Note: the PDK is modified. The flow below ran on ASAP7 with modified .lib files, in which the cells' delays, pin capacitances and power were randomly rescaled. The results are therefore not those of the original ASAP7. The other PDK files (.lef, .gds, wire RC) are unchanged.

### config.mk
export PLATFORM = asap7
export DESIGN_NAME = trace_filter_ctrl
export DESIGN_NICKNAME = d
export VERILOG_FILES = /design/src/rtl/trace_filter_ctrl.sv
export SDC_FILE = /design/constraint.sdc
export NUM_CORES = 1
export LEC_CHECK = 0
export ABC_AREA = 1
export ABC_CLOCK_PERIOD_IN_PS = 320
export BC_NLDM_LIB_FILES = /design/modified/asap7sc7p5t_AO_RVT_FF_nldm_211120.lib /design/modified/asap7sc7p5t_INVBUF_RVT_FF_nldm_220122.lib /design/modified/asap7sc7p5t_OA_RVT_FF_nldm_211120.lib /design/modified/asap7sc7p5t_SIMPLE_RVT_FF_nldm_211120.lib /design/modified/asap7sc7p5t_SEQ_RVT_FF_nldm_220123.lib
export BUFFER_PORTS_ARGS = -buffer_cell BUFx2_ASAP7_75t_R
export CORE_MARGIN = 1
export CORE_UTILIZATION = 60
export CORNER = BC
export CTS_CLUSTER_SIZE = 25
export DETAILED_ROUTE_END_ITERATION = 16
export HOLD_SLACK_MARGIN = 8.0
export PLACE_DENSITY = 0.82
export SETUP_SLACK_MARGIN = 40.0
export SYNTH_ARGS = -nofsm -noshare
export SYNTH_HDL_FRONTEND = slang
export SYNTH_SLANG_ARGS = --single-unit
### constraint.sdc
# times in ps, capacitances in fF
create_clock -name clk -period 320 [get_ports clk]
set_input_delay 64 -clock clk [delete_from_list [all_inputs] [get_ports clk]]
set_output_delay 64 -clock clk [all_outputs]
set_load 0.5 [all_outputs]
### src/rtl/trace_filter_ctrl.sv
// Trace capture controller: filters instruction-trace beats into a small FIFO
// under a start/stop/drain/halt state machine, with saturating event counters.
module trace_filter_ctrl #(
    parameter int FIFO_DEPTH       = 4,
    parameter bit HALT_ON_OVERFLOW = 1'b0
) (
    input  logic        clk,
    input  logic        rst_n,
    input  logic        start,
    input  logic        stop,
    input  logic        clr,
    input  logic        bypass,
    input  logic        tr_valid,
    input  logic [63:0] tr_pc,
    input  logic [31:0] tr_instr,
    input  logic        drop_instr,
    output logic        out_valid,
    input  logic        out_ready,
    output logic [63:0] out_pc,
    output logic [31:0] out_instr,
    output logic [4:0]  fifo_count,
    output logic [1:0]  state,
    output logic [31:0] kept_cnt,
    output logic [31:0] dropped_cnt,
    output logic [31:0] overflow_cnt
);

    localparam int AW = (FIFO_DEPTH > 1) ? $clog2(FIFO_DEPTH) : 1;

    typedef enum logic [1:0] {
        ST_IDLE  = 2'd0,
        ST_RUN   = 2'd1,
        ST_DRAIN = 2'd2,
        ST_HALT  = 2'd3
    } state_e;

    state_e          state_q, state_d;
    logic [AW-1:0]   wr_ptr_q, wr_ptr_d;
    logic [AW-1:0]   rd_ptr_q, rd_ptr_d;
    logic [4:0]      count_q, count_d;
    logic [63:0]     pc_mem_q    [FIFO_DEPTH];
    logic [63:0]     pc_mem_d    [FIFO_DEPTH];
    logic [31:0]     instr_mem_q [FIFO_DEPTH];
    logic [31:0]     instr_mem_d [FIFO_DEPTH];
    logic [31:0]     kept_q, kept_d;
    logic [31:0]     dropped_q, dropped_d;
    logic [31:0]     ovf_q, ovf_d;

    logic            pop_s, cand_s, drop_s, push_s, ovf_s;

    function automatic logic [31:0] sat_inc(input logic [31:0] v);
        return (v == 32'hFFFF_FFFF) ? v : v + 32'd1;
    endfunction

    // Per-cycle capture decisions; a full FIFO still accepts when the head leaves this cycle.
    always_comb begin
        pop_s  = (count_q != 5'd0) && out_ready;
        cand_s = (state_q == ST_RUN) && tr_valid && (bypass || !drop_instr);
        drop_s = (state_q == ST_RUN) && tr_valid && !bypass && drop_instr;
        push_s = cand_s && ((count_q < 5'(FIFO_DEPTH)) || pop_s);
        ovf_s  = cand_s && !push_s;
    end

    // Next-state logic; clr overrides every transition.
    always_comb begin
        state_d = state_q;
        if (clr) begin
            state_d = ST_IDLE;
        end else begin
            case (state_q)
                ST_IDLE: begin
                    if (start && !stop) state_d = ST_RUN;
                    else                state_d = ST_IDLE;
                end
                ST_RUN: begin
                    if (ovf_s && HALT_ON_OVERFLOW) state_d = ST_HALT;
                    else if (stop)                 state_d = ST_DRAIN;
                    else                           state_d = ST_RUN;
                end
                ST_DRAIN: begin
                    if (count_q == 5'd0) state_d = ST_IDLE;
                    else                 state_d = ST_DRAIN;
                end
                ST_HALT:  state_d = ST_HALT;
                default:  state_d = ST_IDLE;
            endcase
        end
    end

    // FIFO storage, pointers, occupancy and event counters.
    always_comb begin
        wr_ptr_d    = wr_ptr_q;
        rd_ptr_d    = rd_ptr_q;
        count_d     = count_q;
        pc_mem_d    = pc_mem_q;
        instr_mem_d = instr_mem_q;
        kept_d      = kept_q;
        dropped_d   = dropped_q;
        ovf_d       = ovf_q;
        if (clr) begin
            wr_ptr_d  = '0;
            rd_ptr_d  = '0;
            count_d   = 5'd0;
            kept_d    = 32'd0;
            dropped_d = 32'd0;
            ovf_d     = 32'd0;
        end else begin
            if (push_s) begin
                pc_mem_d[wr_ptr_q]    = tr_pc;
                instr_mem_d[wr_ptr_q] = tr_instr;
                wr_ptr_d              = wr_ptr_q + AW'(1'b1);
                kept_d                = sat_inc(kept_q);
            end else begin
                wr_ptr_d = wr_ptr_q;
            end
            if (pop_s) begin
                rd_ptr_d = rd_ptr_q + AW'(1'b1);
            end else begin
                rd_ptr_d = rd_ptr_q;
            end
            case ({push_s, pop_s})
                2'b10:   count_d = count_q + 5'd1;
                2'b01:   count_d = count_q - 5'd1;
                default: count_d = count_q;
            endcase
            if (drop_s) dropped_d = sat_inc(dropped_q);
            else        dropped_d = dropped_q;
            if (ovf_s)  ovf_d = sat_inc(ovf_q);
            else        ovf_d = ovf_q;
        end
    end

    // State register with synchronous active-low reset.
    always_ff @(posedge clk) begin
        if (!rst_n) begin
            state_q   <= ST_IDLE;
            wr_ptr_q  <= '0;
            rd_ptr_q  <= '0;
            count_q   <= 5'd0;
            kept_q    <= 32'd0;
            dropped_q <= 32'd0;
            ovf_q     <= 32'd0;
            for (int i = 0; i < FIFO_DEPTH; i++) begin
                pc_mem_q[i]    <= 64'd0;
                instr_mem_q[i] <= 32'd0;
            end
        end else begin
            state_q     <= state_d;
            wr_ptr_q    <= wr_ptr_d;
            rd_ptr_q    <= rd_ptr_d;
            count_q     <= count_d;
            kept_q      <= kept_d;
            dropped_q   <= dropped_d;
            ovf_q       <= ovf_d;
            pc_mem_q    <= pc_mem_d;
            instr_mem_q <= instr_mem_d;
        end
    end

    assign out_valid    = (count_q != 5'd0);
    assign out_pc       = out_valid ? pc_mem_q[rd_ptr_q] : 64'd0;
    assign out_instr    = out_valid ? instr_mem_q[rd_ptr_q] : 32'd0;
    assign fifo_count   = count_q;
    assign state        = state_q;
    assign kept_cnt     = kept_q;
    assign dropped_cnt  = dropped_q;
    assign overflow_cnt = ovf_q;

endmodule

### asap7_excerpts/config.mk
# Some lines of asap7/config.mk
# The design's config.mk overrides what is set with ?=.
export DONT_USE_CELLS          = *x1p*_ASAP7* *xp*_ASAP7*
export DONT_USE_CELLS          += SDF* ICG*
export IO_PLACER_H             ?= M4
export IO_PLACER_V             ?= M5
export MIN_ROUTING_LAYER       ?= M2
export MIN_CLK_ROUTING_LAYER   ?= M4
export MAX_ROUTING_LAYER       ?= M7
### asap7_excerpts/tech.lef
# Some lines of asap7/lef/asap7_tech_1x_201209.lef
LAYER M1
  TYPE ROUTING ;
  DIRECTION VERTICAL ;
  PITCH 0.036 ;
  WIDTH 0.018 ;
END M1
LAYER M2
  TYPE ROUTING ;
  DIRECTION HORIZONTAL ;
  WIDTH 0.018 ;
  PITCH 0.045 0.036 ;
END M2
LAYER M3
  TYPE ROUTING ;
  DIRECTION VERTICAL ;
  PITCH 0.036 ;
  WIDTH 0.018 ;
END M3
LAYER M4
  TYPE ROUTING ;
  DIRECTION HORIZONTAL ;
  PITCH 0.048 ;
  WIDTH 0.024 ;
END M4
LAYER M5
  TYPE ROUTING ;
  DIRECTION VERTICAL ;
  PITCH 0.048 ;
  WIDTH 0.024 ;
END M5
LAYER M6
  TYPE ROUTING ;
  DIRECTION HORIZONTAL ;
  PITCH 0.064 ;
  WIDTH 0.032 ;
END M6
LAYER M7
  TYPE ROUTING ;
  DIRECTION VERTICAL ;
  PITCH 0.064 ;
  WIDTH 0.032 ;
  TYPE ROUTING ;
  DIRECTION VERTICAL ;
END M7
# Some lines of asap7/lef/asap7sc7p5t_28_R_1x_220121a.lef
SITE asap7sc7p5t
  CLASS CORE ;
  SIZE 0.054 BY 0.270 ;
END asap7sc7p5t
### asap7_excerpts/setRC.tcl
# Some lines of asap7/setRC.tcl
# Resistance in kohm and capacitance in fF, per um of wire. Final timing uses extracted values instead.
set_layer_rc -layer M2 -resistance 4.62311E-02 -capacitance 1.84542E-01
set_layer_rc -layer M3 -resistance 3.63251E-02 -capacitance 1.53955E-01
set_layer_rc -layer M4 -resistance 2.03083E-02 -capacitance 1.89434E-01
set_layer_rc -layer M5 -resistance 1.93005E-02 -capacitance 1.71593E-01
set_layer_rc -layer M6 -resistance 1.18619E-02 -capacitance 1.76146E-01
set_layer_rc -layer M7 -resistance 1.25311E-02 -capacitance 1.47030E-01
set_wire_rc -signal -resistance 3.23151E-02 -capacitance 1.73323E-01
set_wire_rc -clock -resistance 5.13971E-02 -capacitance 1.44549E-01
### asap7_excerpts/modified/cells.lib
/* modified .lib: these are not the original PDK's values */
/* Excerpt of the modified library that the flow read. Cells: for some kinds of gate, the type with
   the most instances after synthesis (run 1). Some cells of the worst setup path after synthesis
   (run 1) are included. Some of that path's arcs have their delay table, with only the index points
   near the path's slews and loads. Of an arc's conditions, only those that set its delay on the
   path are kept. Further tables are examples, with their first few index points only. All files
   have the units and conditions of the first. Everything else is left out. */
/* /design/modified/asap7sc7p5t_AO_RVT_FF_nldm_211120.lib (modified) */
library (asap7sc7p5t_AO_RVT_FF_nldm_211120) {
  delay_model : table_lookup;
  capacitive_load_unit (1,ff);
  leakage_power_unit : "1pW";
  time_unit : "1ps";
  voltage_unit : "1V";
  input_threshold_pct_fall : 50;
  input_threshold_pct_rise : 50;
  nom_voltage : 0.77;
  output_threshold_pct_fall : 50;
  output_threshold_pct_rise : 50;
  slew_lower_threshold_pct_fall : 10;
  slew_lower_threshold_pct_rise : 10;
  slew_upper_threshold_pct_fall : 90;
  slew_upper_threshold_pct_rise : 90;
  lu_table_template (delay_template_7x7_x1) {
    variable_1 : input_net_transition;
    variable_2 : total_output_net_capacitance;
  }
  cell (AOI21x1_ASAP7_75t_R) {
    area : 0.11664;
    leakage_power () {
      value : 34.7408;
    }
    pin (Y) {
      direction : output;
      function : "(!A1 * !B) + (!A2 * !B)";
      max_capacitance : 23.04;
      timing () {
        related_pin : "A1";
        timing_sense : negative_unate;
        timing_type : combinational;
        cell_rise (delay_template_7x7_x1) {
          index_1 ("5, 10, 20");
          index_2 ("0.36, 0.72, 1.44");
          values ( \
            "7.16177, 8.40524, 10.7745", \
            "8.29002, 9.67238, 12.0827", \
            "9.83365, 11.4254, 14.2672" \
          );
        }
      }
    }
    pin (A1) {
      direction : input;
      capacitance : 1.31418;
    }
    pin (A2) {
      direction : input;
      capacitance : 1.15516;
    }
    pin (B) {
      direction : input;
      capacitance : 1.31612;
    }
  }
}
/* /design/modified/asap7sc7p5t_INVBUF_RVT_FF_nldm_220122.lib (modified) */
library (asap7sc7p5t_INVBUF_RVT_FF_nldm_211120) {
  lu_table_template (delay_template_7x7_x1) {
    variable_1 : input_net_transition;
    variable_2 : total_output_net_capacitance;
  }
  power_lut_template (power_template_7x7_x1) {
    variable_1 : input_transition_time;
    variable_2 : total_output_net_capacitance;
  }
  cell (BUFx2_ASAP7_75t_R) {
    area : 0.0729;
    leakage_power () {
      value : 42.6195;
    }
    pin (Y) {
      direction : output;
      function : "A";
      max_capacitance : 92.16;
      timing () {
        related_pin : "A";
        timing_sense : positive_unate;
        timing_type : combinational;
        cell_rise (delay_template_7x7_x1) {
          index_1 ("20, 40");
          index_2 ("5.76, 11.52");
          values ( \
            "28.6619, 38.1261", \
            "33.2947, 42.8491" \
          );
        }
        cell_fall (delay_template_7x7_x1) {
          index_1 ("5, 10");
          index_2 ("2.88, 5.76");
          values ( \
            "19.0387, 23.6936", \
            "21.039, 25.6582" \
          );
        }
      }
    }
    pin (A) {
      direction : input;
      capacitance : 0.69245;
    }
  }
  cell (INVx1_ASAP7_75t_R) {
    area : 0.04374;
    leakage_power () {
      value : 13.3726;
    }
    pin (Y) {
      direction : output;
      function : "!A";
      max_capacitance : 46.08;
      timing () {
        related_pin : "A";
        timing_sense : negative_unate;
        timing_type : combinational;
        cell_rise (delay_template_7x7_x1) {
          index_1 ("10, 20");
          index_2 ("2.88, 5.76");
          values ( \
            "10.1964, 16.3521", \
            "13.0202, 19.1791" \
          );
        }
      }
      internal_power () {
        related_pin : "A";
        rise_power (power_template_7x7_x1) {
          index_1 ("5, 10");
          index_2 ("0.72, 1.44, 2.88");
          values ( \
            "0.162359, 0.167214, 0.171199", \
            "0.156323, 0.159246, 0.162204" \
          );
        }
      }
    }
    pin (A) {
      direction : input;
      capacitance : 0.560647;
    }
  }
}
/* /design/modified/asap7sc7p5t_OA_RVT_FF_nldm_211120.lib (modified) */
library (asap7sc7p5t_OA_RVT_FF_nldm_211120) {
  lu_table_template (delay_template_7x7_x1) {
    variable_1 : input_net_transition;
    variable_2 : total_output_net_capacitance;
  }
  power_lut_template (power_template_7x7_x1) {
    variable_1 : input_transition_time;
    variable_2 : total_output_net_capacitance;
  }
  cell (OA21x2_ASAP7_75t_R) {
    area : 0.10206;
    leakage_power () {
      value : 46.1733;
    }
    pin (Y) {
      direction : output;
      function : "(A1 * B) + (A2 * B)";
      max_capacitance : 92.16;
      timing () {
        related_pin : "A2";
        timing_sense : positive_unate;
        timing_type : combinational;
        cell_rise (delay_template_7x7_x1) {
          index_1 ("5, 10, 20");
          index_2 ("1.44, 2.88, 5.76");
          values ( \
            "19.0179, 22.1921, 27.6559", \
            "20.7408, 23.9145, 29.3721", \
            "24.1485, 27.314, 32.7741" \
          );
        }
      }
      timing () {
        related_pin : "B";
        timing_sense : positive_unate;
        timing_type : combinational;
        when : "(A1 * !A2)";
        cell_rise (delay_template_7x7_x1) {
          index_1 ("5, 10, 20, 40");
          index_2 ("1.44, 2.88");
          values ( \
            "20.2758, 23.4644", \
            "21.4234, 24.61", \
            "23.6645, 26.8466", \
            "27.1412, 30.4064" \
          );
        }
      }
      internal_power () {
        related_pin : "B";
        when : "(!A1 * A2)";
        rise_power (power_template_7x7_x1) {
          index_1 ("5, 10, 20");
          index_2 ("1.44, 2.88, 5.76");
          values ( \
            "0.240999, 0.252152, 0.26458", \
            "0.23445, 0.244863, 0.257952", \
            "0.229171, 0.236623, 0.241213" \
          );
        }
      }
    }
    pin (A1) {
      direction : input;
      capacitance : 0.772946;
    }
    pin (A2) {
      direction : input;
      capacitance : 0.810612;
    }
    pin (B) {
      direction : input;
      capacitance : 0.795401;
    }
  }
}
/* /design/modified/asap7sc7p5t_SIMPLE_RVT_FF_nldm_211120.lib (modified) */
library (asap7sc7p5t_SIMPLE_RVT_FF_nldm_250407) {
  lu_table_template (delay_template_7x7) {
    variable_1 : input_net_transition;
    variable_2 : total_output_net_capacitance;
  }
  cell (AND3x1_ASAP7_75t_R) {
    area : 0.08748;
    cell_leakage_power : 32.886;
    leakage_power () {
      value : 32.886;
    }
    pin (Y) {
      direction : output;
      function : "(A * B * C)";
      max_capacitance : 46.08;
      timing () {
        related_pin : "A";
        timing_sense : positive_unate;
        timing_type : combinational;
        cell_rise (delay_template_7x7) {
          index_1 ("5, 10, 20");
          index_2 ("0.72, 1.44, 2.88");
          values ( \
            "18.9206, 21.9957, 27.2466", \
            "20.429, 23.487, 28.7297", \
            "23.419, 26.493, 31.7523" \
          );
        }
      }
    }
    pin (A) {
      direction : input;
      capacitance : 0.797053;
    }
    pin (B) {
      direction : input;
      capacitance : 0.747185;
    }
    pin (C) {
      direction : input;
      capacitance : 0.787409;
    }
  }
  cell (FAx1_ASAP7_75t_R) {
    area : 0.20412;
    cell_leakage_power : 62.5349;
    leakage_power () {
      value : 62.5349;
    }
    pin (CON) {
      direction : output;
      function : "(!A * !B) + (!A * !CI) + (!B * !CI)";
      max_capacitance : 46.08;
      timing () {
        related_pin : "A";
        timing_sense : negative_unate;
        timing_type : combinational;
        cell_rise (delay_template_7x7) {
          index_1 ("5, 10, 20");
          index_2 ("0.72, 1.44");
          values ( \
            "14.8889, 18.8956", \
            "16.3244, 20.3446", \
            "18.9505, 22.9704" \
          );
        }
      }
    }
    pin (SN) {
      direction : output;
      function : "(A * B * !CI) + (A * !B * CI) + (!A * B * CI) + (!A * !B * !CI)";
      max_capacitance : 46.08;
    }
    pin (A) {
      direction : input;
      capacitance : 1.96155;
    }
    pin (B) {
      direction : input;
      capacitance : 2.1523;
    }
    pin (CI) {
      direction : input;
      capacitance : 1.58524;
    }
  }
  cell (NAND2x1_ASAP7_75t_R) {
    area : 0.08748;
    cell_leakage_power : 54.7671;
    leakage_power () {
      value : 54.7671;
    }
    pin (Y) {
      direction : output;
      function : "(!A) + (!B)";
      max_capacitance : 46.08;
      timing () {
        related_pin : "A";
        timing_sense : negative_unate;
        timing_type : combinational;
        cell_rise (delay_template_7x7) {
          index_1 ("5, 10");
          index_2 ("0.72, 1.44, 2.88");
          values ( \
            "9.30593, 11.7086, 16.3792", \
            "11.2728, 13.6898, 18.3922" \
          );
        }
      }
    }
    pin (A) {
      direction : input;
      capacitance : 0.938713;
    }
    pin (B) {
      direction : input;
      capacitance : 0.940078;
    }
  }
  cell (NOR2x1_ASAP7_75t_R) {
    area : 0.08748;
    cell_leakage_power : 34.8634;
    leakage_power () {
      value : 34.8634;
    }
    pin (Y) {
      direction : output;
      function : "(!A * !B)";
      max_capacitance : 46.08;
      timing () {
        related_pin : "A";
        timing_sense : negative_unate;
        timing_type : combinational;
        cell_rise (delay_template_7x7) {
          index_1 ("5, 10, 20");
          index_2 ("0.72, 1.44");
          values ( \
            "4.94239, 6.31843", \
            "5.83015, 7.25011", \
            "6.97387, 8.66686" \
          );
        }
      }
    }
    pin (A) {
      direction : input;
      capacitance : 1.31822;
    }
    pin (B) {
      direction : input;
      capacitance : 1.33607;
    }
  }
  cell (OR4x1_ASAP7_75t_R) {
    area : 0.10206;
    cell_leakage_power : 34.145;
    leakage_power () {
      value : 34.145;
    }
    pin (Y) {
      direction : output;
      function : "(A) + (B) + (C) + (D)";
      max_capacitance : 46.08;
      timing () {
        related_pin : "A";
        timing_sense : positive_unate;
        timing_type : combinational;
        cell_rise (delay_template_7x7) {
          index_1 ("5, 10");
          index_2 ("0.72, 1.44");
          values ( \
            "8.86081, 10.6903", \
            "10.1269, 11.9586" \
          );
        }
      }
    }
    pin (A) {
      direction : input;
      capacitance : 0.551821;
    }
    pin (B) {
      direction : input;
      capacitance : 0.515462;
    }
    pin (C) {
      direction : input;
      capacitance : 0.514361;
    }
    pin (D) {
      direction : input;
      capacitance : 0.529572;
    }
  }
  cell (XOR2x2_ASAP7_75t_R) {
    area : 0.16038;
    cell_leakage_power : 121.444;
    leakage_power () {
      value : 121.444;
    }
    pin (Y) {
      direction : output;
      function : "(A * !B) + (!A * B)";
      max_capacitance : 92.16;
      timing () {
        related_pin : "A";
        timing_sense : non_unate;
        timing_type : combinational;
        cell_rise (delay_template_7x7) {
          index_1 ("5, 10, 20");
          index_2 ("1.44, 2.88");
          values ( \
            "24.175, 26.8806", \
            "25.7107, 28.4206", \
            "28.3813, 31.0935" \
          );
        }
      }
    }
    pin (A) {
      direction : input;
      capacitance : 0.866369;
    }
    pin (B) {
      direction : input;
      capacitance : 0.941114;
    }
  }
}
/* /design/modified/asap7sc7p5t_SEQ_RVT_FF_nldm_220123.lib (modified) */
library (asap7sc7p5t_SEQ_RVT_FF_nldm_220123) {
  lu_table_template (delay_template_7x7) {
    variable_1 : input_net_transition;
    variable_2 : total_output_net_capacitance;
  }
  power_lut_template (passive_power_template_7x1) {
    variable_1 : input_transition_time;
  }
  cell (DFFHQNx1_ASAP7_75t_R) {
    area : 0.2916;
    leakage_power () {
      value : 67.8141;
    }
    pin (QN) {
      direction : output;
      function : "IQN";
      max_capacitance : 46.08;
      timing () {
        related_pin : "CLK";
        timing_sense : non_unate;
        timing_type : rising_edge;
        cell_fall (delay_template_7x7) {
          index_1 ("5, 10, 20");
          index_2 ("0.72, 1.44");
          values ( \
            "21.2659, 23.6207", \
            "22.2724, 24.6293", \
            "24.0643, 26.4218" \
          );
        }
      }
    }
    pin (CLK) {
      direction : input;
      capacitance : 0.600311;
      internal_power () {
        when : "(!D * !QN)";
        fall_power (passive_power_template_7x1) {
          index_1 ("5, 10, 20");
          values ( \
            "0.525555, 0.521313, 0.517537" \
          );
        }
      }
    }
    pin (D) {
      direction : input;
      capacitance : 0.714552;
    }
    ff (IQN,IQNN) {
      clocked_on : "CLK";
      next_state : "!D";
    }
  }
}
(results with the modified .lib)
======== Word-level counts from Yosys, hierarchy flattened ========
Cells that the tools add are included.
storage, ports and cells
  register bits ........................... 491
  input bits .............................. 105
  output and inout port bits .............. 200
operators by class
  add/sub/neg operators ................... 7
  magnitude comparators ................... 4
  equal/unequal tests ..................... 8
  mux-type cells .......................... 19
  bitwise operators ....................... 7
  reduce and logical (&&, ||, !) cells .... 24
operators with widths
  kind                     count
  $bwmux W256              1
  $mux W64                 4
  $bmux W64 S2             1
  $bwmux W128              1
  $demux W64 S2            1
  $mux W32                 4
  $add A32 B1 Y32 const B  3
  $eq A32 B32 Y1 const B   3
  $bmux W32 S2             1
  $demux W32 S2            1
  $pmux W5 S2              1
  $logic_and A1 B1 Y1      9
  $pmux W2 S4              1
  $reduce_and A2 Y1        4
  $eq A2 B2 Y1 const B     3
  $ge A3 B3 Y1 const B     2
  $not A2 Y3               2
  $add A5 B1 Y5 const B    1
  $logic_not A5 Y1         1
  $lt A5 B3 Y1 const B     1
  $not A1 Y1               5
  $reduce_bool A5 Y1       1
  $sub A5 B1 Y5 const B    1
  $add A2 B1 Y2 const B    2
  9 further kinds          15

======== Logic depth before layout (Yosys ltp) ========
Gate-level depths: netlist (run 1).
  depth after elaboration ................. 7
  mapped depth ............................ 14
  mapped depth without buffers ............ 14

======== Worst setup path before layout (run 1) ========
OpenSTA, ideal clock, no wires.
  kind .................................... reg-to-output
  start ................................... register rd_ptr_q[1]
  end ..................................... output port out_instr[22]
  data arrival time ....................... 193.4 ps
  data required time ...................... 256.0 ps
  path slack .............................. 62.6 ps
  cell stages (with the launch flop) ...... 8
  buffers on the path ..................... 3
  path through ............................ DFFHQNx1 -> BUFx2 -> INVx1 -> BUFx2 -> BUFx2 -> OA21x2 -> OA21x2 -> OA21x2
between the ends
  cells in the longest elaborated chain, start to end .. 5
RTL lines
  element                                      RTL line  source
  start: declaration                           39        logic [AW-1:0] rd_ptr_q, rd_ptr_d;
  start signal: assignment                     150       rd_ptr_q <= rd_ptr_d;
  $not A2 Y3 (not written as such)             162       assign out_instr = out_valid ? instr_mem_q[rd_ptr_q] : 32'd0;
  $bmux W32 S2                                 162
  $mux W32 (not written as such) (2 in a row)  162
  $mux W32                                     162
  end: declaration                             20        output logic [31:0] out_instr,
Every way passes these cells. The select of a mux whose other input is x is not followed.

======== Worst setup path in the final report (run 1) ========
  start ................................... register rd_ptr_q[0]
  end ..................................... output port out_pc[42]
between the ends
  cells in the longest elaborated chain, start to end .. 5
RTL lines
  element                                      RTL line  source
  $not A2 Y3 (not written as such)             161       assign out_pc = out_valid ? pc_mem_q[rd_ptr_q] : 64'd0;
  $bmux W64 S2                                 161
  $mux W64 (not written as such) (2 in a row)  161
  $mux W64                                     161
  end: declaration                             19        output logic [63:0] out_pc,
Every way passes these cells. The select of a mux whose other input is x is not followed.

======== Use of the excerpt's cells after synthesis (run 1) ========
cells by type
  cell                           count  total area (sq um)
  OA21x2                         688    70.217
  INVx1                          662    28.956
  DFFHQNx1                       491    143.176
  NOR2x1                         261    22.832
  AOI21x1                        229    26.711
  BUFx2                          212    15.455
  OR4x1                          116    11.839
  NAND2x1                        31     2.712
  XOR2x2                         27     4.330
  AND3x1                         18     1.575
  FAx1                           1      0.204
  types not in the excerpt (24)  507    66.004
  all cells                      3,243  394.010

======== Worst setup path after synthesis (run 1), arc by arc ========
OpenSTA, ideal clock, no wires.
start of the path
  kind .................................... reg-to-output
  clock arrival at the launching flip-flop .. 0.0 ps
arcs
  cell      timing arc  transitions   input transition (ps)  load (fF)  cell delay (ps)
  DFFHQNx1  CLK -> QN   rise -> fall  0.0                    0.69       20.2
  BUFx2     A -> Y      fall -> fall  8.4                    4.71       23.3
  INVx1     A -> Y      fall -> rise  18.0                   5.54       18.2
  BUFx2     A -> Y      rise -> rise  28.8                   7.75       34.0
  BUFx2     A -> Y      rise -> rise  31.9                   7.95       35.0
  OA21x2    B -> Y      rise -> rise  32.7                   0.80       24.4
  OA21x2    B -> Y      rise -> rise  9.3                    0.81       19.9
  OA21x2    A2 -> Y     rise -> rise  9.4                    0.50       18.5
end of the path
  data arrival time ....................... 193.4 ps
  data required time ...................... 256.0 ps
  path slack .............................. 62.6 ps

(results with the modified .lib)
==> flow_summary.yaml, run 1 <==
place:
  io_buffers: 304
  placed_cells_incl_taps: 3598
  globalplace.congestion: 0.592
  preCtsSetupSlack_ps: 23.5
  hpwlAfterDp_mm: 6.02
die:
  die_x_um: 27.6
  core_um2: 650
  io_pins: 305
  fp.dieArea_um2: 763
  dieHeight_um: 27.6
  row_count: 94
  initial_core_util: 0.607
grt:
  grt_usage: 0.140
  globalRoute.totalOverflow: 0
  grt_max_degree: 99
  grt_pass1_wl_mm: 14.3
  grt_pass1_vias: 27600
routing:
  drt_wl_total_mm: 9.40
  drt-initial-drc-count: 726
  route.detailed.vias_per_inst: 8.08
  drt-pass1-iter-count: 6
  detailroute.wirelength.m3_mm: 4.68
  detail_route.wl_per_cell_um: 2.50
  drcViolationCount: 0
  detail-route-antenna-nets: 0
  drt-m2-wl_mm: 3.23
  m4WireLength_mm: 1.21
  vias: 30400
worst_setup_path:
  data_required_time_at_the_worst_endpoint_ps: 256
  crit_family: "compound AO/OA/AOI/OAI gates"
  critical_path.slowest_cell: "DFFHQNx3_ASAP7_75t_R"
  cp_data_arrival_time_ps: 305
  category_of_the_worst_setup_path_launch_point: "flip-flop"
  critical_path_peak_fanout: 32
  crit_top_cell: "OA21x2_ASAP7_75t_R"
  cpPeakStageDelay_ps: 50
  worst_setup_path_end_kind: "primary output"
  worstPathBufferInverterCount: 2
  worst_setup_path_class: "flip-flop to primary output"
  path_cells: "BUFx6f > OA21x2 > OA21x2 > OA21x2 > BUFx2"
synth:
  yosysSeqAreaShare: 0.363
  synth_compound_area_frac: 0.306
  post_synth_inst_count: 3243
  post_synth_instance_area_um2: 394
  synthDistinctLibCells: 35
  xor_xnor_portion_of_the_synthesized_cell_area: 0.0118
  synth-warning-count: 1
  synthFlopType: "DFFHQNx1_ASAP7_75t_R"
  post_synth_and_or_nand_nor_area_fraction: 0.178
  synth_area_per_cell_um2: 0.121
  synth-adder-area-share: 0.000518
  share_of_flip_flops_with_an_asynchronous_set_or_reset_after_synthesis: 0
  synth_comb_area_leader: "compound AO/OA/AOI/OAI gates"
  ys_seq_elements: 491
  synthesis.nets: 3349
timing:
  fin_crit_ps: 369
  timing.final.setup_violations: 96
  hold_violations: 0
  worstMarginPinSlew_ps: 325
  timing_max_transition_violations_final: 18
  clock.fmax_ghz: 2.71
  layout_worst_path_cycle_share: 1.15
  worst_slack_ps: -49.0
  rsz0062_at_grt: "yes"
  clock_skew_ps: 14.9
  timing.slew.headroom: -0.0168
power_and_ir_drop:
  post_route_total_power_mw: 3.50
  power.density_mw_per_mm2: 8050
  irDropWorstVdd_v: 0.00651
  cellLeakagePower_nw: 143
clock_tree:
  cts.sinks: 491
  tritoncts: "built"
  cts_inserted_buffers: 24
  worst_setup_hold_path_clk_slew_ps: 21
  cts.root.buffer_cell: "BUFx8_ASAP7_75t_R"
  clockBufferDepth: 3
  clk_latency_ps: 101
  htreeDepth: 1
job:
  drv.max_cap_violation_count: 0
outcome:
  violations: "max-slew violations, negative setup slack"
  run_status: "complete, but fails checks"
finish:
  fraction_of_layout_instances_using_a_drive_strength_above_1: 0.432
  layout_common_cells: "688 x OA21x2_ASAP7_75t_R, 659 x INVx1_ASAP7_75t_R, 488 x DFFHQNx1_ASAP7_75t_R"
  syn_to_final_growth_pct: 10.3
  antenna_cells_inserted: 0
  area.sequential_um2: 143
  fin_nets: 3621
  finalNonFillerCells: 3764
  layout_commonest_cell: "OA21x2_ASAP7_75t_R"
  final.fill_count: 3119
  multi_input_comb_area_um2: 196
worst_hold_path:
  holdCritPathClass: "input pin to flip-flop"
## metrics by stage
step / hold slack (ps) / setup TNS [ps] / utilization / cell area, um2
floorplan: 28.9 / 0 / - / 394
global placement: 29.8 / 0 / 0.631 / 410
detailed placement: 30.7 / 0 / 0.631 / 410
CTS: 8.84 / -3139 / 0.662 / 430
global route: 8.18 / -3936 / 0.669 / 435
finish: 12.7 / -3444 / 0.669 / 435
## cell families (layout without fill, tap and decap cells)
kind of cell	Yosys count	count (layout)
buffers and inverters	948	1233
XOR/XNOR	29	29
AND/OR/NAND/NOR	657	657
flip-flops	491	491
AO/OA/AOI/OAI	1117	1117
adder cells (fa/ha/maj)	1	1
## power breakdown
group,switching (mW),internal (mW)
registers,0.00270,1.66
clock network,0.904,0.584
logic,0.213,0.135
## registers in the layout, summed over array words and instances (netlist names)
| name | count |
|---|---|
| state | 2 |
| overflow_cnt | 32 |
| wr_ptr_q | 2 |
| fifo_count | 5 |
| dropped_cnt | 32 |
| kept_cnt | 32 |
| pc_mem_q | 256 |
| instr_mem_q | 128 |
| rd_ptr_q | 2 |
## cells in the mapped netlist, types with 5 or more instances
library cell / count / share of area
AND4x1_ASAP7_75t_R: 5 / 0.0013
BUFx6f_ASAP7_75t_R: 7 / 0.0026
INVx1_ASAP7_75t_R: 662 / 0.073
AND2x2_ASAP7_75t_R: 15 / 0.0033
BUFx2_ASAP7_75t_R: 212 / 0.039
BUFx4f_ASAP7_75t_R: 21 / 0.0062
DFFHQNx1_ASAP7_75t_R: 491 / 0.36
OA21x2_ASAP7_75t_R: 688 / 0.18
NOR3x1_ASAP7_75t_R: 80 / 0.033
AOI21x1_ASAP7_75t_R: 229 / 0.068
BUFx12f_ASAP7_75t_R: 20 / 0.013
NOR2x1_ASAP7_75t_R: 261 / 0.058
INVx2_ASAP7_75t_R: 9 / 0.0013
NAND2x1_ASAP7_75t_R: 31 / 0.0069
OA211x2_ASAP7_75t_R: 195 / 0.058
OR5x1_ASAP7_75t_R: 106 / 0.031
BUFx3_ASAP7_75t_R: 15 / 0.0033
AND3x1_ASAP7_75t_R: 18 / 0.0040
XOR2x2_ASAP7_75t_R: 27 / 0.011
OR4x1_ASAP7_75t_R: 116 / 0.030
## repair_timing
action | 4_1_cts | 5_1_grt
pin swaps | 15 | 15
hold buffers | 89 | 1
gates resized for setup | 72 | 43
endpoints found under the hold margin | 185 | 1
gates cloned | 9 | 9
endpoints found under the setup margin | 97 | 128
setup buffers | 3 | 16
## routing by layer
layer  track usage  vias up  part of all wire
M7        0.000439        -           0.00032
M6               0        2                 0
M5          0.0253        2             0.029
M4          0.0296      296              0.13
M3           0.299     2408              0.50
M2           0.325    16400              0.34
M1               -    11300                 -
## worst reg2reg max path, stage by stage (launching register included)
cell	delay, ps
DFFHQNx1_ASAP7_75t_R	32
NAND2x2_ASAP7_75t_R	11
NOR2x1_ASAP7_75t_R	11
BUFx3_ASAP7_75t_R	20
NOR2x2_ASAP7_75t_R	8
NOR2x2_ASAP7_75t_R	11
INVx5_ASAP7_75t_R	8
BUFx6f_ASAP7_75t_R	25
BUFx12f_ASAP7_75t_R	50
OR4x1_ASAP7_75t_R	81
OA211x2_ASAP7_75t_R	35
## final timing paths
check	startpoint	to	slack, ps	cells past startpoint
setup reg to reg	fifo_count[2]	pc_mem_q[89]	19	10
setup / recovery	rd_ptr_q[0]	out_pc[42]	-49	5
hold / removal	tr_pc[37]	pc_mem_q[229]	13	4
hold reg to reg	overflow_cnt[30]	overflow_cnt[30]	31	2
## layout make-up
| cell class | instances | area share |
|---|---|---|
| well taps | 236 | 0.0158 |
| clock buffers | 34 | 0.0217 |
| clock inverters | 5 | 0.000704 |
| flip-flops and latches | 491 | 0.330 |
| inverters | 673 | 0.0691 |
| multi-input cells | 1804 | 0.450 |
| repair buffers | 520 | 0.112 |
| repair inverters | 1 | 0.000201 |
(Power assumes the default switching activity.)
==> run 2, diff against run 1 <==
CORE_UTILIZATION = 34   (was 60)
PLACE_DENSITY = default   (was 0.82)
(results with the modified .lib)
==> run 2 against run 1 <==
Compared with the run above:
- the run ends with negative setup slack unresolved
- non-clock buffer count grew 111
- flip-flop and latch count is the same
- register-to-register slack gained 30 ps
- critical path type unchanged
- combinational power grew 5%
- hold slack gained 2.1 ps
==> flow_summary.yaml, run 2 (same netlist as run 1, synthesis figures left out) <==
clock_tree:
  worst_setup_hold_path_clk_slew_ps: 26
  clk_latency_ps: 107
  tritoncts: "built"
  htreeDepth: 1
  cts.root.buffer_cell: "BUFx8_ASAP7_75t_R"
  cts_inserted_buffers: 26
  cts.sinks: 491
  clockBufferDepth: 3
finish:
  finalNonFillerCells: 3962
  layout_commonest_cell: "OA21x2_ASAP7_75t_R"
  fin_nets: 3737
  final_core_utilization: 0.392
  max_flop_register: "pc_mem_q"
  syn_to_final_growth_pct: 14.0
  antenna_cells_inserted: 0
  largest_register_ff_count: 256
  fraction_of_layout_instances_using_a_drive_strength_above_1: 0.451
  layout_common_cells: "688 x OA21x2_ASAP7_75t_R, 658 x INVx1_ASAP7_75t_R, 488 x DFFHQNx1_ASAP7_75t_R"
  reg_top3: "pc_mem_q (256), instr_mem_q (128)"
place:
  hpwlAfterDp_mm: 6.50
  globalplace.congestion: 0.548
  placed_cells_incl_taps: 3681
  io_buffers: 304
die:
  io_pins: 305
  die_x_um: 36.0
  row_count: 125
  initial_core_util: 0.344
  core_mm2: 0.00115
  dieHeight_um: 36.0
  fp.dieArea_mm2: 0.00130
job:
  drv.max_cap_violation_count: 0
timing:
  rsz0062_at_grt: "yes"
  timing.final.setup_violations: 96
  worstMarginPinSlew_ps: 258
  hold_slack_ps: 14.7
  fin_crit_ps: 361
  timing.slew.headroom: 0.193
  layout_worst_path_cycle_share: 1.13
  clock_skew_ps: 15.4
  clock.fmax_ghz: 2.77
  timing_max_transition_violations_final: 0
  worst_slack_ps: -41.4
  hold_violations: 0
routing:
  route.detailed.vias_per_inst: 7.63
  vias: 30200
  detailroute.wirelength.m3_mm: 4.88
  drcViolationCount: 0
  drt-initial-drc-count: 567
  drt-m2-wl_mm: 4.23
  routed.top_layer: "M5"
  drt-pass1-iter-count: 4
  detail_route.wl_per_cell_um: 2.61
  drt_wl_total_mm: 10.4
  detail-route-antenna-nets: 0
  m4WireLength_um: 978
power_and_ir_drop:
  cellLeakagePower_nw: 148
  power.density_mw_per_mm2: 8120
  irDropWorstVdd_v: 0.00595
grt:
  grt_usage: 0.0921
  globalRoute.totalOverflow: 0
  grt_max_degree: 100
  grt_pass1_vias: 26500
  grt_pass1_wl_mm: 15.4
worst_setup_path:
  worst_setup_path_class: "flip-flop to primary output"
  cpPeakStageDelay_ps: 42
  data_required_time_at_the_worst_endpoint_ps: 256
  critical_path.slowest_cell: "DFFHQNx3_ASAP7_75t_R"
  worst_setup_path_end_kind: "primary output"
  category_of_the_worst_setup_path_launch_point: "flip-flop"
  crit_top_cell: "OA21x2_ASAP7_75t_R"
  path_cells: "BUFx12f > INVx13 > BUFx12f > OA21x2 > OA21x2 > OA21x2 > BUFx3"
  cp_data_arrival_time_ps: 297
  regToRegSetupSlack_ps: 49
  critical_path_peak_fanout: 8
outcome:
  violations: "negative setup slack"
  run_status: "complete, but fails checks"
worst_hold_path:
  holdCritPathClass: "input pin to flip-flop"
-- run 2: changes by cell type in the layout (fill, tap and decap cells not counted), moves of 2 or more --
cell	before	now
BUFx24_ASAP7_75t_R	3	0
INVx6_ASAP7_75t_R	2	0
BUFx12f_ASAP7_75t_R	19	36
BUFx2_ASAP7_75t_R	358	440
INVx5_ASAP7_75t_R	2	8
BUFx3_ASAP7_75t_R	77	90
BUFx16f_ASAP7_75t_R	28	26
BUFx8_ASAP7_75t_R	12	7
INVx8_ASAP7_75t_R	0	3
INVx3_ASAP7_75t_R	4	6
BUFx4f_ASAP7_75t_R	5	10
-- run 2: worst paths after layout --
| check | start | endpoint | depth (start not counted) |
|---|---|---|---|
| worst min register to register | overflow_cnt[28] | overflow_cnt[28] | 2 |
| worst max-delay path | rd_ptr_q[0] | out_pc[59] | 7 |
| worst max register to register | fifo_count[3] | pc_mem_q[192] | 11 |
| worst min-delay path | tr_pc[9] | pc_mem_q[201] | 5 |
-- run 2: layout make-up --
cell class	count	area, um2
multi-input combinational	1804	196
sequential	491	143
timing repair buffer	631	58.9
clock buffer	31	9.07
fill	5610	697
inverter	673	30.1
tap	313	9.13
clock inverter	15	2.55
timing repair inverter	4	0.423
-- run 2: report_power, final --
part,internal [mW],switching (mW)
registers,1.66,0.00236
logic,0.139,0.226
clock network,0.617,1.00
-- run 2: per-layer routing --
layer  track usage  up-vias
M1               -    11600
M3           0.184     1754
M5          0.0150        0
M2           0.229    16700
M7               0        -
M4          0.0196      236
M6               0        0
-- run 2: repair_timing --
item / CTS / global route
endpoints found under the hold margin: 388 / 0
resized for setup: 135 / 46
setup endpoints to repair: 97 / 100
setup buffers: 20 / 11
hold buffers: 174 / 0
cloned: 28 / 2
pin swaps: 19 / 36
-- run 2: stage by stage --
step | power [mW] | setup TNS (ps) | worst slack [ps] | cell area [um2]
6_report | 3.65 | -3456 | -41.4 | 449
3_3_place_gp | 2.03 | 0 | 25.7 | 411
3_5_place_dp | 2.03 | 0 | 25.9 | 411
5_1_grt | 3.75 | -4648 | -53.0 | 449
2_1_floorplan | 1.96 | 0 | 62.6 | 394
4_1_cts | 3.67 | -4384 | -50.8 | 446
-- run 2: worst max-delay path: cells and delay by family (launching register included) --
family	cells	cell delay, ps
AO/OA/AOI/OAI	3	66
buffers and inverters	4	72
flip-flops	1	42
==> run 3, diff against run 2 <==
MAX_ROUTING_LAYER = M5   (was default)
(results with the modified .lib)
==> run 3 against run 2 <==
Compared with the run above:
- the run still ends with negative setup slack unresolved
- sequential power about the same
- utilization shrank 0.24 points
- via count down 1.9%
- clock-buffer cell count up 2
- cell count decreased by 1.0%
- critical path depth fell by 1
- clock power is 2% lower
- fmax about the same
- largest cell class unchanged
- die area is the same
- hold slack better by 2.1 ps
- first-iteration DRC count is 7.1% higher
- wire length grew 0.42%
==> flow_summary.yaml, run 3 (same netlist as run 1, synthesis figures left out) <==
job:
  drv.max_cap_violation_count: 0
clock_tree:
  cts_inserted_buffers: 27
  cts.root.buffer_cell: "BUFx8_ASAP7_75t_R"
  clk_latency_ps: 106
  cts.sinks: 491
  htreeDepth: 1
  clockBufferDepth: 3
  worst_setup_hold_path_clk_slew_ps: 29
  tritoncts: "built"
grt:
  globalRoute.totalOverflow: 0
  grt_usage: 0.118
  grt_pass1_vias: 26200
  grt_max_degree: 81
  grt_pass1_wl_mm: 15.1
finish:
  design_area_um2: 446
  final_core_utilization: 0.389
  fin_nets: 3695
  reg_top3: "pc_mem_q (256), instr_mem_q (128)"
  largest_register_ff_count: 256
  final.fill_count: 5618
  layout_commonest_cell: "OA21x2_ASAP7_75t_R"
  antenna_cells_inserted: 0
  max_flop_register: "pc_mem_q"
  fraction_of_layout_instances_using_a_drive_strength_above_1: 0.444
  syn_to_final_growth_pct: 13.3
  layout_common_cells: "688 x OA21x2_ASAP7_75t_R, 663 x INVx1_ASAP7_75t_R, 488 x DFFHQNx1_ASAP7_75t_R"
worst_setup_path:
  worst_setup_path_class: "flip-flop to primary output"
  worst_setup_path_end_kind: "primary output"
  category_of_the_worst_setup_path_launch_point: "flip-flop"
  ff2ff_path_depth: 11
  cp_data_arrival_time_ps: 297
  timing.critical_path.from: "rd_ptr_q[1]"
  reg2reg_from: "fifo_count[3]"
  data_required_time_at_the_worst_endpoint_ps: 256
  critical_path_peak_fanout: 22
routing:
  drt-pass1-iter-count: 4
  detail_route.wl_per_cell_um: 2.65
  drt-initial-drc-count: 607
  vias: 29700
  route.detailed.vias_per_inst: 7.56
  drt_wl_total_mm: 10.4
  detail-route-antenna-nets: 0
  drcViolationCount: 0
timing:
  tns_ps: -3451
  timing.final.setup_violations: 97
  layout_worst_path_cycle_share: 1.13
  worst_slack_ps: -41.4
  fin_crit_ps: 361
  rsz0062_at_grt: "yes"
  worstMarginPinSlew_ps: 269
  timing.slew.headroom: 0.160
  hold_violations: 0
  timing_max_transition_violations_final: 0
  clock.fmax_ghz: 2.77
  clock_skew_ps: 18.4
worst_hold_path:
  holdCritPathClass: "input pin to flip-flop"
  holdCritStartpoint: "tr_pc[8]"
  worstHoldPathCells: 5
place:
  hpwlAfterDp_mm: 6.59
  placed_standard_cell_area_um2: 412
  io_buffers: 304
  preCtsSetupSlack_ps: 6.05
  globalplace.congestion: 0.586
die:
  io_pins: 305
  fp.dieArea_mm2: 0.00130
  row_count: 125
  dieHeight_um: 36.0
  initial_core_util: 0.344
  die_x_um: 36.0
  core_mm2: 0.00115
outcome:
  run_status: "complete, but fails checks"
  violations: "negative setup slack"
power_and_ir_drop:
  irDropWorstVdd_v: 0.00725
  cellLeakagePower_nw: 148
  power.density_mw_per_mm2: 8060
  post_route_total_power_mw: 3.60
-- run 3: cell types whose count changed in the layout (fill, tap and decap cells not counted), sizes merged --
cell	before	now
AND3	22	23
BUF	662	621
CKINVDC	4	2
INV	688	690
-- run 3: per-stage QoR --
stage                     hold slack (ps)  cells
after floorplan                      28.9   3243
after global placement               29.9   3687
after global routing                 13.2   3922
after CTS                            8.11   3901
after detailed placement             30.2   3687
final                                16.9   3922
-- run 3: what timing repair did --
item / 4_1_cts / 5_1_grt
pin swaps: 38 / 62
hold buffers: 122 / 0
resized for setup: 152 / 56
endpoints found under the hold margin: 374 / 0
cloned: 17 / 14
endpoints found under the setup margin: 115 / 222
setup buffers: 26 / 7
-- run 3: layout make-up --
cell class              instances  area [um2]  share of cell area
inverters                     673        30.1              0.0673
multi-input cells            1805         196               0.439
clock buffers                  33        9.42              0.0211
repair inverters                3       0.394            0.000882
flip-flops and latches        491         143               0.321
repair buffers                588        56.7               0.127
clock inverters                16        1.57             0.00353
well taps                     313        9.13              0.0204
-- run 3: worst paths after layout --
path,endpoint,slack (ps)
setup / recovery,out_pc[52],-41
hold / removal,pc_mem_q[136],17
setup reg to reg,pc_mem_q[214],45
hold reg to reg,overflow_cnt[28],31
-- run 3: per-layer routing --
metal | global-route usage | up-vias | wire (um)
M1 | - | 11500 | -
M2 | 0.228 | 16400 | 4380
M3 | 0.182 | 1615 | 4970
M4 | 0.0171 | 200 | 850
M5 | 0.0134 | 0 | 203
M6 | - | 0 | 0
M7 | - | - | 0
-- run 3: power by group --
part	internal, mW	switching (mW)	total [mW]	leakage, nW
Clock	0.611	0.967	1.58	4.93
Sequential	1.66	0.00236	1.66	36.6
Combinational	0.133	0.223	0.356	107
Total	2.40	1.19	3.60	148
-- run 3: worst max-delay path: stages, from the launching register on --
cell	delay (ps)
DFFHQNx3_ASAP7_75t_R	41
INVx4_ASAP7_75t_R	17
BUFx6f_ASAP7_75t_R	31
OA21x2_ASAP7_75t_R	27
OA21x2_ASAP7_75t_R	20
OA21x2_ASAP7_75t_R	21
BUFx3_ASAP7_75t_R	16
